[config.mk]
export PLATFORM = asap7
export DESIGN_NAME = pc_sequencer
export DESIGN_NICKNAME = d
export VERILOG_FILES = /design/src/rtl/pc_pkg.sv /design/src/rtl/pc_redirect_arb.sv /design/src/rtl/pc_sequencer.sv
export SDC_FILE = /design/constraint.sdc
export NUM_CORES = 1
export LEC_CHECK = 0
export BUFFER_PORTS_ARGS = -buffer_cell BUFx2_ASAP7_75t_R
export CORE_AREA = 0.8 0.8 15.6 15.8
export CORNER = WC
export CTS_BUF_LIST = BUFx4_ASAP7_75t_R
export DETAILED_ROUTE_END_ITERATION = 7
export DIE_AREA = 0 0 16.4 16.6
export HOLD_SLACK_MARGIN = 8.0
export PLACE_DENSITY = 0.7
export SYNTH_ARGS = -nofsm -noshare
export SYNTH_HDL_FRONTEND = slang
export SYNTH_HIERARCHICAL = 1
export SYNTH_MINIMUM_KEEP_SIZE = 0
export SYNTH_SLANG_ARGS = --single-unit
[constraint.sdc]
# times in ps, capacitances in fF
create_clock -name clk -period 490 [get_ports clk]
set_input_delay 73.5 -clock clk [delete_from_list [all_inputs] [get_ports clk]]
set_output_delay 73.5 -clock clk [all_outputs]
set_load 2 [all_outputs]
[src/rtl/pc_pkg.sv]
// rtl/pc_pkg.sv - shared types for the fetch program-counter sequencer
// Purpose: redirect priority and FSM state encodings used by pc_sequencer
//          and pc_redirect_arb.
// Contents:
//   prio_e  - redirect source priority, ordered by value so that a plain
//             magnitude compare gives the arbitration order
//   state_e - sequencer FSM states
package pc_pkg;

    typedef enum logic [1:0] {
        PRIO_NONE = 2'd0,
        PRIO_JMP  = 2'd1,
        PRIO_BR   = 2'd2,
        PRIO_EXC  = 2'd3
    } prio_e;

    typedef enum logic [1:0] {
        ST_BOOT = 2'd0,
        ST_RUN  = 2'd1,
        ST_HOLD = 2'd2
    } state_e;

endpackage

[src/rtl/pc_redirect_arb.sv]
// rtl/pc_redirect_arb.sv - combinational redirect priority select
// Purpose: picks the highest-priority new redirect (exc > br > jmp), then
//          compares it against the buffered redirect; the new one wins ties.
// Ports:
//   exc_valid_i/exc_target_i  exception redirect request
//   br_valid_i/br_target_i    taken-branch redirect request
//   jmp_valid_i/jmp_target_i  jump redirect request
//   buf_prio_i/buf_target_i   buffered redirect (PRIO_NONE when empty)
//   win_valid_o/win_target_o/win_prio_o  overall winner
module pc_redirect_arb
    import pc_pkg::*;
#(
    parameter int ADDR_W = 32
) (
    input  logic              exc_valid_i,
    input  logic [ADDR_W-1:0] exc_target_i,
    input  logic              br_valid_i,
    input  logic [ADDR_W-1:0] br_target_i,
    input  logic              jmp_valid_i,
    input  logic [ADDR_W-1:0] jmp_target_i,
    input  prio_e             buf_prio_i,
    input  logic [ADDR_W-1:0] buf_target_i,
    output logic              win_valid_o,
    output logic [ADDR_W-1:0] win_target_o,
    output prio_e             win_prio_o
);

    prio_e             w_new_prio;
    logic [ADDR_W-1:0] w_new_target;

    always_comb begin
        w_new_prio   = PRIO_NONE;
        w_new_target = '0;
        if (exc_valid_i) begin
            w_new_prio   = PRIO_EXC;
            w_new_target = exc_target_i;
        end else if (br_valid_i) begin
            w_new_prio   = PRIO_BR;
            w_new_target = br_target_i;
        end else if (jmp_valid_i) begin
            w_new_prio   = PRIO_JMP;
            w_new_target = jmp_target_i;
        end
    end

    // ">=" lets the newest redirect replace an equal-priority buffered one.
    always_comb begin
        win_prio_o   = buf_prio_i;
        win_target_o = buf_target_i;
        if (w_new_prio >= buf_prio_i) begin
            win_prio_o   = w_new_prio;
            win_target_o = w_new_target;
        end
        win_valid_o = (win_prio_o != PRIO_NONE);
    end

endmodule

[src/rtl/pc_sequencer.sv]
// rtl/pc_sequencer.sv - fetch program-counter sequencer with redirect buffer
// Purpose: holds the fetch PC, advances it by PC_INC per accepted request,
//          and applies exception/branch/jump redirects by priority. While
//          fetch stalls the request stays frozen and one redirect is buffered.
// Ports:
//   clk, rst_n                         clock, async active-low reset
//   fetch_ready_i                      fetch accepts pc_o this cycle
//   exc_/br_/jmp_ valid/taken, target  redirect requests
//   pc_o, pc_plus_inc_o                fetch PC and PC+step
//   pc_valid_o, redirect_o, pending_o  request valid, first-after-redirect,
//                                      redirect buffered
module pc_sequencer
    import pc_pkg::*;
#(
    parameter int                ADDR_W   = 32,
    parameter int                PC_INC   = 1,
    parameter logic [ADDR_W-1:0] RESET_PC = '0
) (
    input  logic              clk,
    input  logic              rst_n,
    input  logic              fetch_ready_i,
    input  logic              exc_valid_i,
    input  logic [ADDR_W-1:0] exc_target_i,
    input  logic              br_taken_i,
    input  logic [ADDR_W-1:0] br_target_i,
    input  logic              jmp_valid_i,
    input  logic [ADDR_W-1:0] jmp_target_i,
    output logic [ADDR_W-1:0] pc_o,
    output logic [ADDR_W-1:0] pc_plus_inc_o,
    output logic              pc_valid_o,
    output logic              redirect_o,
    output logic              pending_o
);

    localparam logic [ADDR_W-1:0] STEP = ADDR_W'(PC_INC);

    state_e            r_state, w_state_nxt;
    logic [ADDR_W-1:0] r_pc, w_pc_nxt;
    logic              r_valid, w_valid_nxt;
    logic              r_redirect, w_redirect_nxt;
    prio_e             r_buf_prio, w_buf_prio_nxt;
    logic [ADDR_W-1:0] r_buf_target, w_buf_target_nxt;

    logic              w_win_valid;
    logic [ADDR_W-1:0] w_win_target;
    prio_e             w_win_prio;

    // The buffer is empty outside HOLD, so in RUN the winner is simply the
    // best new redirect; in HOLD it already applies the keep-or-overwrite rule.
    pc_redirect_arb #(
        .ADDR_W(ADDR_W)
    ) u_arb (
        .exc_valid_i  (exc_valid_i),
        .exc_target_i (exc_target_i),
        .br_valid_i   (br_taken_i),
        .br_target_i  (br_target_i),
        .jmp_valid_i  (jmp_valid_i),
        .jmp_target_i (jmp_target_i),
        .buf_prio_i   (r_buf_prio),
        .buf_target_i (r_buf_target),
        .win_valid_o  (w_win_valid),
        .win_target_o (w_win_target),
        .win_prio_o   (w_win_prio)
    );

    assign pc_plus_inc_o = r_pc + STEP;

    always_ff @(posedge clk or negedge rst_n) begin
        if (!rst_n) begin
            r_state      <= ST_BOOT;
            r_pc         <= RESET_PC;
            r_valid      <= 1'b0;
            r_redirect   <= 1'b0;
            r_buf_prio   <= PRIO_NONE;
            r_buf_target <= '0;
        end else begin
            r_state      <= w_state_nxt;
            r_pc         <= w_pc_nxt;
            r_valid      <= w_valid_nxt;
            r_redirect   <= w_redirect_nxt;
            r_buf_prio   <= w_buf_prio_nxt;
            r_buf_target <= w_buf_target_nxt;
        end
    end

    // redirect_o describes the PC currently offered, so it is only updated
    // together with pc_o when the request is accepted.
    always_comb begin
        w_state_nxt      = r_state;
        w_pc_nxt         = r_pc;
        w_valid_nxt      = r_valid;
        w_redirect_nxt   = r_redirect;
        w_buf_prio_nxt   = r_buf_prio;
        w_buf_target_nxt = r_buf_target;
        case (r_state)
            ST_BOOT: begin
                w_state_nxt    = ST_RUN;
                w_valid_nxt    = 1'b1;
                w_pc_nxt       = RESET_PC;
                w_redirect_nxt = 1'b0;
            end
            ST_RUN: begin
                if (fetch_ready_i) begin
                    w_pc_nxt       = w_win_valid ? w_win_target : pc_plus_inc_o;
                    w_redirect_nxt = w_win_valid;
                end else if (w_win_valid) begin
                    w_buf_prio_nxt   = w_win_prio;
                    w_buf_target_nxt = w_win_target;
                    w_state_nxt      = ST_HOLD;
                end
            end
            ST_HOLD: begin
                if (fetch_ready_i) begin
                    w_pc_nxt         = w_win_target;
                    w_redirect_nxt   = 1'b1;
                    w_buf_prio_nxt   = PRIO_NONE;
                    w_buf_target_nxt = '0;
                    w_state_nxt      = ST_RUN;
                end else begin
                    w_buf_prio_nxt   = w_win_prio;
                    w_buf_target_nxt = w_win_target;
                end
            end
            default: begin
                w_state_nxt = ST_BOOT;
            end
        endcase
    end

    assign pc_o       = r_pc;
    assign pc_valid_o = r_valid;
    assign redirect_o = r_redirect;
    assign pending_o  = (r_buf_prio != PRIO_NONE);

endmodule

==> results of run 1 <==
kinds of logic after synthesis:
family                 share of synthesized area, %
AO/OA/AOI/OAI                                  38.9
buffers and inverters                          12.9
AND/OR/NAND/NOR                                14.1
flip-flops                                     31.0
XOR/XNOR                                       3.01
other                                        0.0510
report_power, final:
part           switching, mW  internal [mW]  total, mW
combinational          0.327          0.375      0.703
sequential            0.0288          0.216      0.245
clock                 0.0487         0.0316     0.0803
total                  0.404          0.623       1.03
per-layer routing:
metal | part of all wire (%) | GRT usage (%) | routed length, um
M3 | 45 | 18.5 | 1080
M2 | 36 | 25.4 | 869
M6 | 0 | 0 | 0
M5 | 3.1 | 3.01 | 73
M7 | 0 | 0 | 0
M4 | 15 | 3.66 | 356
registers in the layout (all words and copies together) (netlist names):
signal and flops:
pc_o 32, redirect_o 1, pc_valid_o 1, r_buf_target 32, r_state 2, r_buf_prio 2
synthesized netlist by cell type:
cell	number	share of area [%]
AOI211x1	2	0.41
AO32x1	43	5.9
BUFx3	8	0.82
OA211x2	1	0.14
AOI21x1	9	1.2
AO22x1	8	1.2
OA21x2	45	5.4
AO221x1	13	2.2
AND5x1	2	0.27
TIEHIx1	1	0.051
DFFASRHQNx1	70	31
OR4x2	1	0.14
OAI21x1	6	0.82
BUFx6f	7	1.2
AND4x1	2	0.24
AO21x1	55	5.6
AND3x1	44	4.5
NOR2x1	6	0.61
INVx1	81	4.1
OR2x2	6	0.61
OR3x1	20	2.0
AO211x2	32	8.7
XNOR2x1	1	0.20
OR5x1	2	0.27
AO222x2	3	0.61
NAND2x1	11	1.1
AND2x2	20	2.0
XNOR2x2	13	2.4
OR4x1	14	1.7
XOR2x2	2	0.37
NOR3x1	3	0.56
AOI22x1	2	0.34
AO31x2	3	0.82
OA22x2	33	5.6
BUFx2	80	6.8
final cells by class:
cell class / count / area (sq um) / share of cell area [%]
clock buffer: 10 / 1.02 / 0.895
clock inverter: 6 / 0.379 / 0.333
inverter: 81 / 3.63 / 3.18
multi-input combinational: 402 / 48.6 / 42.6
sequential: 70 / 26.5 / 23.3
tap: 110 / 3.21 / 2.81
tie: 70 / 3.06 / 2.69
timing repair buffer: 312 / 27.5 / 24.2
worst max path at each step:
stage / slack, ps / depth (start not counted) / end / startpoint
2_1_floorplan: -65 / 7 / pc_plus_inc_o[31] / pc_o[0]$_DFFE_PN0P_
3_3_place_gp: 0.4 / 10 / pc_o[11]$_DFFE_PN0P_ / jmp_valid_i
3_5_place_dp: -3 / 6 / pc_plus_inc_o[31] / pc_o[20]$_DFFE_PN0P_
4_1_cts: -106 / 6 / pc_plus_inc_o[31] / pc_o[20]$_DFFE_PN0P_
5_1_grt: -125 / 7 / pc_plus_inc_o[27] / pc_o[2]$_DFFE_PN0P_
6_report: -109 / 6 / pc_plus_inc_o[31] / pc_o[20]$_DFFE_PN0P_
per-stage QoR:
step           setup TNS (ps)  std cells  setup WS (ps)  utilization, %  power [mW]
2_1_floorplan            -143        718          -65.1               -       0.740
3_3_place_gp                0        992          0.393            47.9       0.852
3_5_place_dp            -6.81        992          -2.84            47.9       0.858
4_1_cts                 -2494       1038           -106            50.7       0.999
5_1_grt                 -4209       1061           -125            52.1        1.07
6_report                -2910       1061           -109            52.1        1.03
worst max-delay path, stage by stage (launching register included):
cell and delay, ps:
DFFASRHQNx1 97, OR5x1 86, OR3x1 54, OR4x2 82
OR3x1 52, AND2x2 34, BUFx6f 26
repair_timing:
action                     in CTS  in global routing
pin swaps                      50                 69
cloned                          5                  7
setup endpoints to repair      53                 96
setup buffers                  25                 24
gates resized for setup        86                 49
==> impl_metrics.py, run 1 <==
metrics = {
    "drt": {
        "wire_per_inst_um": 2.25,
        "routed_wl_um": 2380,
        "first_pass_iters": 4,
        "drtIter0Drc": 189,
        "vias": 7847,
        "viasPerCell": 7.40,
        "route.detailed.drc": 0,
        "ant_nets": 0,
    },
    "clocking": {
        "cts_tree": "built",
        "h-tree-depth": 3,
        "clk_pin_slew_ps": 35,
        "cts_buffers": 9,
        "ctsHoldBuffers": 0,
        "root_buffer": "BUFx4",
        "clk_latency_ps": 94,
        "ctsLongestPathBuffers": 2,
        "cts.sinks": 70,
    },
    "floorplanning": {
        "die_w_um": 16.4,
        "core_sq_um": 219,
        "die-area_sq_um": 272,
        "fp-row-count": 55,
        "io_pins": 169,
        "dieHeight_um": 16.6,
        "start_util_pct": 39.1,
    },
    "final_layout": {
        "layout_commonest_cell": "BUFx2",
        "finalNetCount": 1048,
        "design_area_sq_um": 114,
        "diodes": 0,
        "nFillCells": 1084,
        "area_growth_pct": 33.0,
        "drive_above_1_share_pct": 52.6,
        "layout_common_cells": "BUFx2, INVx1, DFFASRHQNx1, TIEHIx1, AO21x1",
    },
    "synthesis": {
        "synthesis.area_sq_um": 85.7,
        "syn_area_per_cell_sq_um": 0.132,
        "synth-seq-cells": 70,
        "yosysWarningCount": 33,
        "ys_types": 35,
        "syn-instance-count": 649,
        "ys_seq_area_share_pct": 31.0,
    },
    "pwr": {
        "power_leakage_nw": 1260,
        "ir_worst_vdd_mv": 3.14,
        "pwr_density_cell_nw_per_um2": 9020,
    },
    "setup_path": {
        "cp-start-kind": "flip-flop",
        "cp.arrival_ps": 526,
        "reg2reg_depth": 12,
        "worstPathMaxFanout": 4,
        "worstSetupPathType": "reg2out",
        "r2r_slack_ps": -25,
        "r2r-start": "r_buf_prio[1]$_DFFE_PN0P_",
        "worst_ep_required_time_ps": 417,
        "rr_endpoint": "pc_o[2]$_DFFE_PN0P_",
        "end_kind": "output port",
    },
    "sta": {
        "setup_slack_ps": -109,
        "relSlewSlack_pct": 21.8,
        "post-route-period-util_pct": 122,
        "worstMarginPinSlew_ps": 250,
        "rsz0062_at_grt": "true",
        "setup_viol": 87,
        "finalMaxSlewViolations": 0,
        "fin_crit_ps": 599,
        "finalClockSkew_ps": 6.89,
        "whs_ps": 6.89,
        "fmax_mhz": 1670,
        "hold_viol_final": 0,
    },
    "placement": {
        "post_dp_cell_area_sq_um": 105,
        "place_congestion": 0.608,
        "hpwl_um": 1750,
        "numPortBuffers": 168,
    },
    "grt": {
        "grt_pass1_wl_um": 3580,
        "grt_max_degree": 44,
        "grt_remaining_overflow": 0,
        "grt.total_usage_pct": 10.3,
        "grt_pass1_vias": 7140,
    },
    "status": {
        "violations": "negative setup slack",
        "status": "finished, violations left",
    },
    "flow_run": {
        "maxCapViolCount": 0,
    },
    "hold_path": {
        "hp-class": "in2async",
    },
}
(Power assumes the default switching activity.)
==> run 2, diff against run 1 <==
--- a/config.mk
+++ b/config.mk
@@ -5,14 +5,16 @@
 export SDC_FILE = /design/constraint.sdc
 export NUM_CORES = 1
 export LEC_CHECK = 0
+export ABC_AREA = 1
 export BUFFER_PORTS_ARGS = -buffer_cell BUFx2_ASAP7_75t_R
-export CORE_AREA = 0.8 0.8 15.6 15.8
+export CORE_AREA = 0.8 0.8 16.5 16.7
 export CORNER = WC
 export CTS_BUF_LIST = BUFx4_ASAP7_75t_R
 export DETAILED_ROUTE_END_ITERATION = 7
-export DIE_AREA = 0 0 16.4 16.6
+export DIE_AREA = 0 0 17.3 17.5
 export HOLD_SLACK_MARGIN = 8.0
-export PLACE_DENSITY = 0.7
+export PLACE_DENSITY = 0.69
+export REMOVE_ABC_BUFFERS = 1
 export SYNTH_ARGS = -nofsm -noshare
 export SYNTH_HDL_FRONTEND = slang
 export SYNTH_HIERARCHICAL = 1
==> impl_metrics.py, run 2 <==
metrics = {
    "status": {
        "status": "finished, violations left",
        "violations": "negative setup slack",
    },
    "final_layout": {
        "diodes": 0,
        "area_growth_pct": 26.2,
        "layout.cells.non_filler": 1202,
        "layout_common_cells": "BUFx2, AOI21x1, NOR2x1",
        "finalNetCount": 1183,
        "drive_above_1_share_pct": 36.6,
        "layout_commonest_cell": "BUFx2",
    },
    "synthesis": {
        "yosysTopAreaCell": "DFFASRHQNx1",
        "synth-simple-area-share_pct": 31.9,
        "postSynth.asyncResetShare_pct": 100,
        "ys_seq_area_share_pct": 27.5,
        "synth_top_cells_by_count": "AOI21x1, NOR2x1, NAND2x1, INVx1, DFFASRHQNx1",
        "synth-main-ff-cell": "DFFASRHQNx1",
        "synthesis.area_sq_um": 96.3,
        "synth-compound-area-share_pct": 27.6,
        "synth_comb_area_leader": "simple AND/OR/NAND/NOR gates",
        "yosys.area_share.adder_pct": 0,
        "yosysMostFrequentCell": "AOI21x1",
        "synth-seq-cells": 70,
        "yosysWarningCount": 33,
        "synth_top_area_share_pct": 27.5,
        "syn-instance-count": 810,
        "syn_area_per_cell_sq_um": 0.119,
        "netlist_top_cells_area": "DFFASRHQNx1, AOI21x1, NOR2x1",
        "synthXorXnorAreaFrac_pct": 2.33,
        "ys_types": 30,
    },
    "placement": {
        "place_congestion": 0.569,
        "hpwl_um": 1830,
        "dp_cells": 1125,
        "numPortBuffers": 168,
    },
    "sta": {
        "fin_crit_ps": 541,
        "setup_slack_ps": -50.9,
        "finalMaxSlewViolations": 0,
        "setup_viol": 26,
        "rsz0062_at_grt": "true",
        "relSlewSlack_pct": 42.4,
        "finalClockSkew_ps": 6.53,
        "fmax_mhz": 1850,
        "post-route-period-util_pct": 110,
        "worstMarginPinSlew_ps": 184,
        "whs_ps": 21.1,
        "hold_viol_final": 0,
    },
    "setup_path": {
        "crit_chain": "NOR2x1 -> NAND2x1 -> NOR2x2 -> NAND2x2 -> BUFx3 -> XOR2x2 -> BUFx6f",
        "worstSetupPathType": "reg2out",
        "slowest_stage": "DFFASRHQNx1",
        "worstPathMaxFanout": 4,
        "end_kind": "output port",
        "cp_top_family": "simple AND/OR/NAND/NOR gates",
        "cp.buffers_inverters": 2,
        "worst_ep_required_time_ps": 417,
        "slowest_delay_ps": 112,
        "cp-start-kind": "flip-flop",
        "cp.arrival_ps": 467,
    },
    "clocking": {
        "ctsLongestPathBuffers": 2,
        "clk_latency_ps": 93,
        "clk_pin_slew_ps": 36,
        "h-tree-depth": 3,
        "cts.sinks": 70,
        "root_buffer": "BUFx4",
        "cts_tree": "built",
        "cts_buffers": 9,
    },
    "floorplanning": {
        "start_util_pct": 39.3,
        "dieHeight_um": 17.5,
        "die-area_sq_um": 303,
        "die_w_um": 17.3,
        "fp-row-count": 58,
        "core_sq_um": 245,
        "io_pins": 169,
    },
    "flow_run": {
        "maxCapViolCount": 0,
    },
    "pwr": {
        "ir_worst_vdd_mv": 4.14,
        "pwr_density_cell_nw_per_um2": 9120,
        "power_leakage_nw": 1200,
    },
    "drt": {
        "wl_m4_um": 212,
        "viasPerCell": 6.54,
        "wl_m2_um": 863,
        "drtIter0Drc": 94,
        "ant_nets": 0,
        "vias": 7860,
        "dr_wl_m3_um": 1120,
        "wire_per_inst_um": 1.91,
        "first_pass_iters": 4,
        "route.detailed.drc": 0,
        "routed_wl_um": 2290,
    },
    "grt": {
        "grt_pass1_vias": 7456,
        "grt_remaining_overflow": 0,
        "grt_pass1_wl_um": 3640,
        "grt_max_degree": 35,
        "grt.total_usage_pct": 9.33,
    },
    "hold_path": {
        "hp-class": "in2async",
    },
}
-- run 2: cell types whose count changed in the layout (fill, tap and decap cells not counted), moves of 41 or more --
cell     before  now
AOI21x1       9  148
NOR2x1        6  141
NAND2x1      10   87
AO21x1       54    8
OA21x2       45    2
AND3x1       42    1
-- run 2: final timing paths --
| check | start | end | slack, ps | cells past startpoint |
|---|---|---|---|---|
| max | pc_o[11]$_DFFE_PN0P_ | pc_plus_inc_o[13] | -51 | 7 |
| min | rst_n | r_buf_prio[1]$_DFFE_PN0P_ | 21 | 2 |
| max reg2reg | r_buf_prio[1]$_DFFE_PN0P_ | pc_o[17]$_DFFE_PN0P_ | 25 | 8 |
| min reg2reg | pc_valid_o$_DFFE_PN0P_ | pc_valid_o$_DFFE_PN0P_ | 101 | 2 |
| max in group asynchronous | rst_n | r_buf_target[15]$_DFFE_PN0P_ | 315 | 3 |
| min in group clk | fetch_ready_i | pc_o[3]$_DFFE_PN0P_ | 49 | 3 |
-- run 2: kinds of logic (layout without fill, tap and decap cells) --
group,Yosys count,after routing
simple gates,328,328
flops,70,70
xor+xnor,14,14
other cells,1,70
buf+inv,171,378
compound gates,226,226
-- run 2: timing repair --
item	in CTS	in global routing
hold buffers	1	0
endpoints found under the setup margin	26	28
pin swaps	51	34
hold endpoints to repair	32	0
setup buffers	50	10
resized for setup	61	16
-- run 2: per-layer routing --
metal	track usage [%]	up-vias	part of all wire (%)
M6	0	2	0
M4	1.81	106	9.3
M7	0	-	0
M5	2.96	2	4.2
M3	18.8	515	49
M2	21.9	4171	38
M1	-	3064	-
-- run 2: metrics by stage --
step           util [%]  instance area [sq um]  setup slack [ps]  setup TNS [ps]  power, mW
2_1_floorplan         -                   93.1              -311          -18279      0.768
3_3_place_gp       45.9                    112              23.3               0      0.943
3_5_place_dp       45.9                    112              19.3               0      0.948
4_1_cts            49.0                    120             -55.1            -983       1.09
5_1_grt            49.6                    122             -72.0           -1485       1.16
6_report           49.6                    122             -50.9            -933       1.11
-- run 2: cell type report --
type | instances | area, sq um
Inverter | 90 | 4.02
Clock inverter | 5 | 0.335
Tap cell | 116 | 3.38
Timing Repair Buffer | 272 | 22.3
Clock buffer | 11 | 1.12
Multi-Input combinational cell | 568 | 60.8
Sequential cell | 70 | 26.5
Fill cell | 1331 | 124
Tie cell | 70 | 3.06
-- run 2: report_power, final --
group	switching, mW	total [mW]	internal, mW	leakage (nW)
logic	0.411	0.752	0.340	1010
registers	0.0490	0.274	0.225	163
clock network	0.0481	0.0823	0.0342	22.7
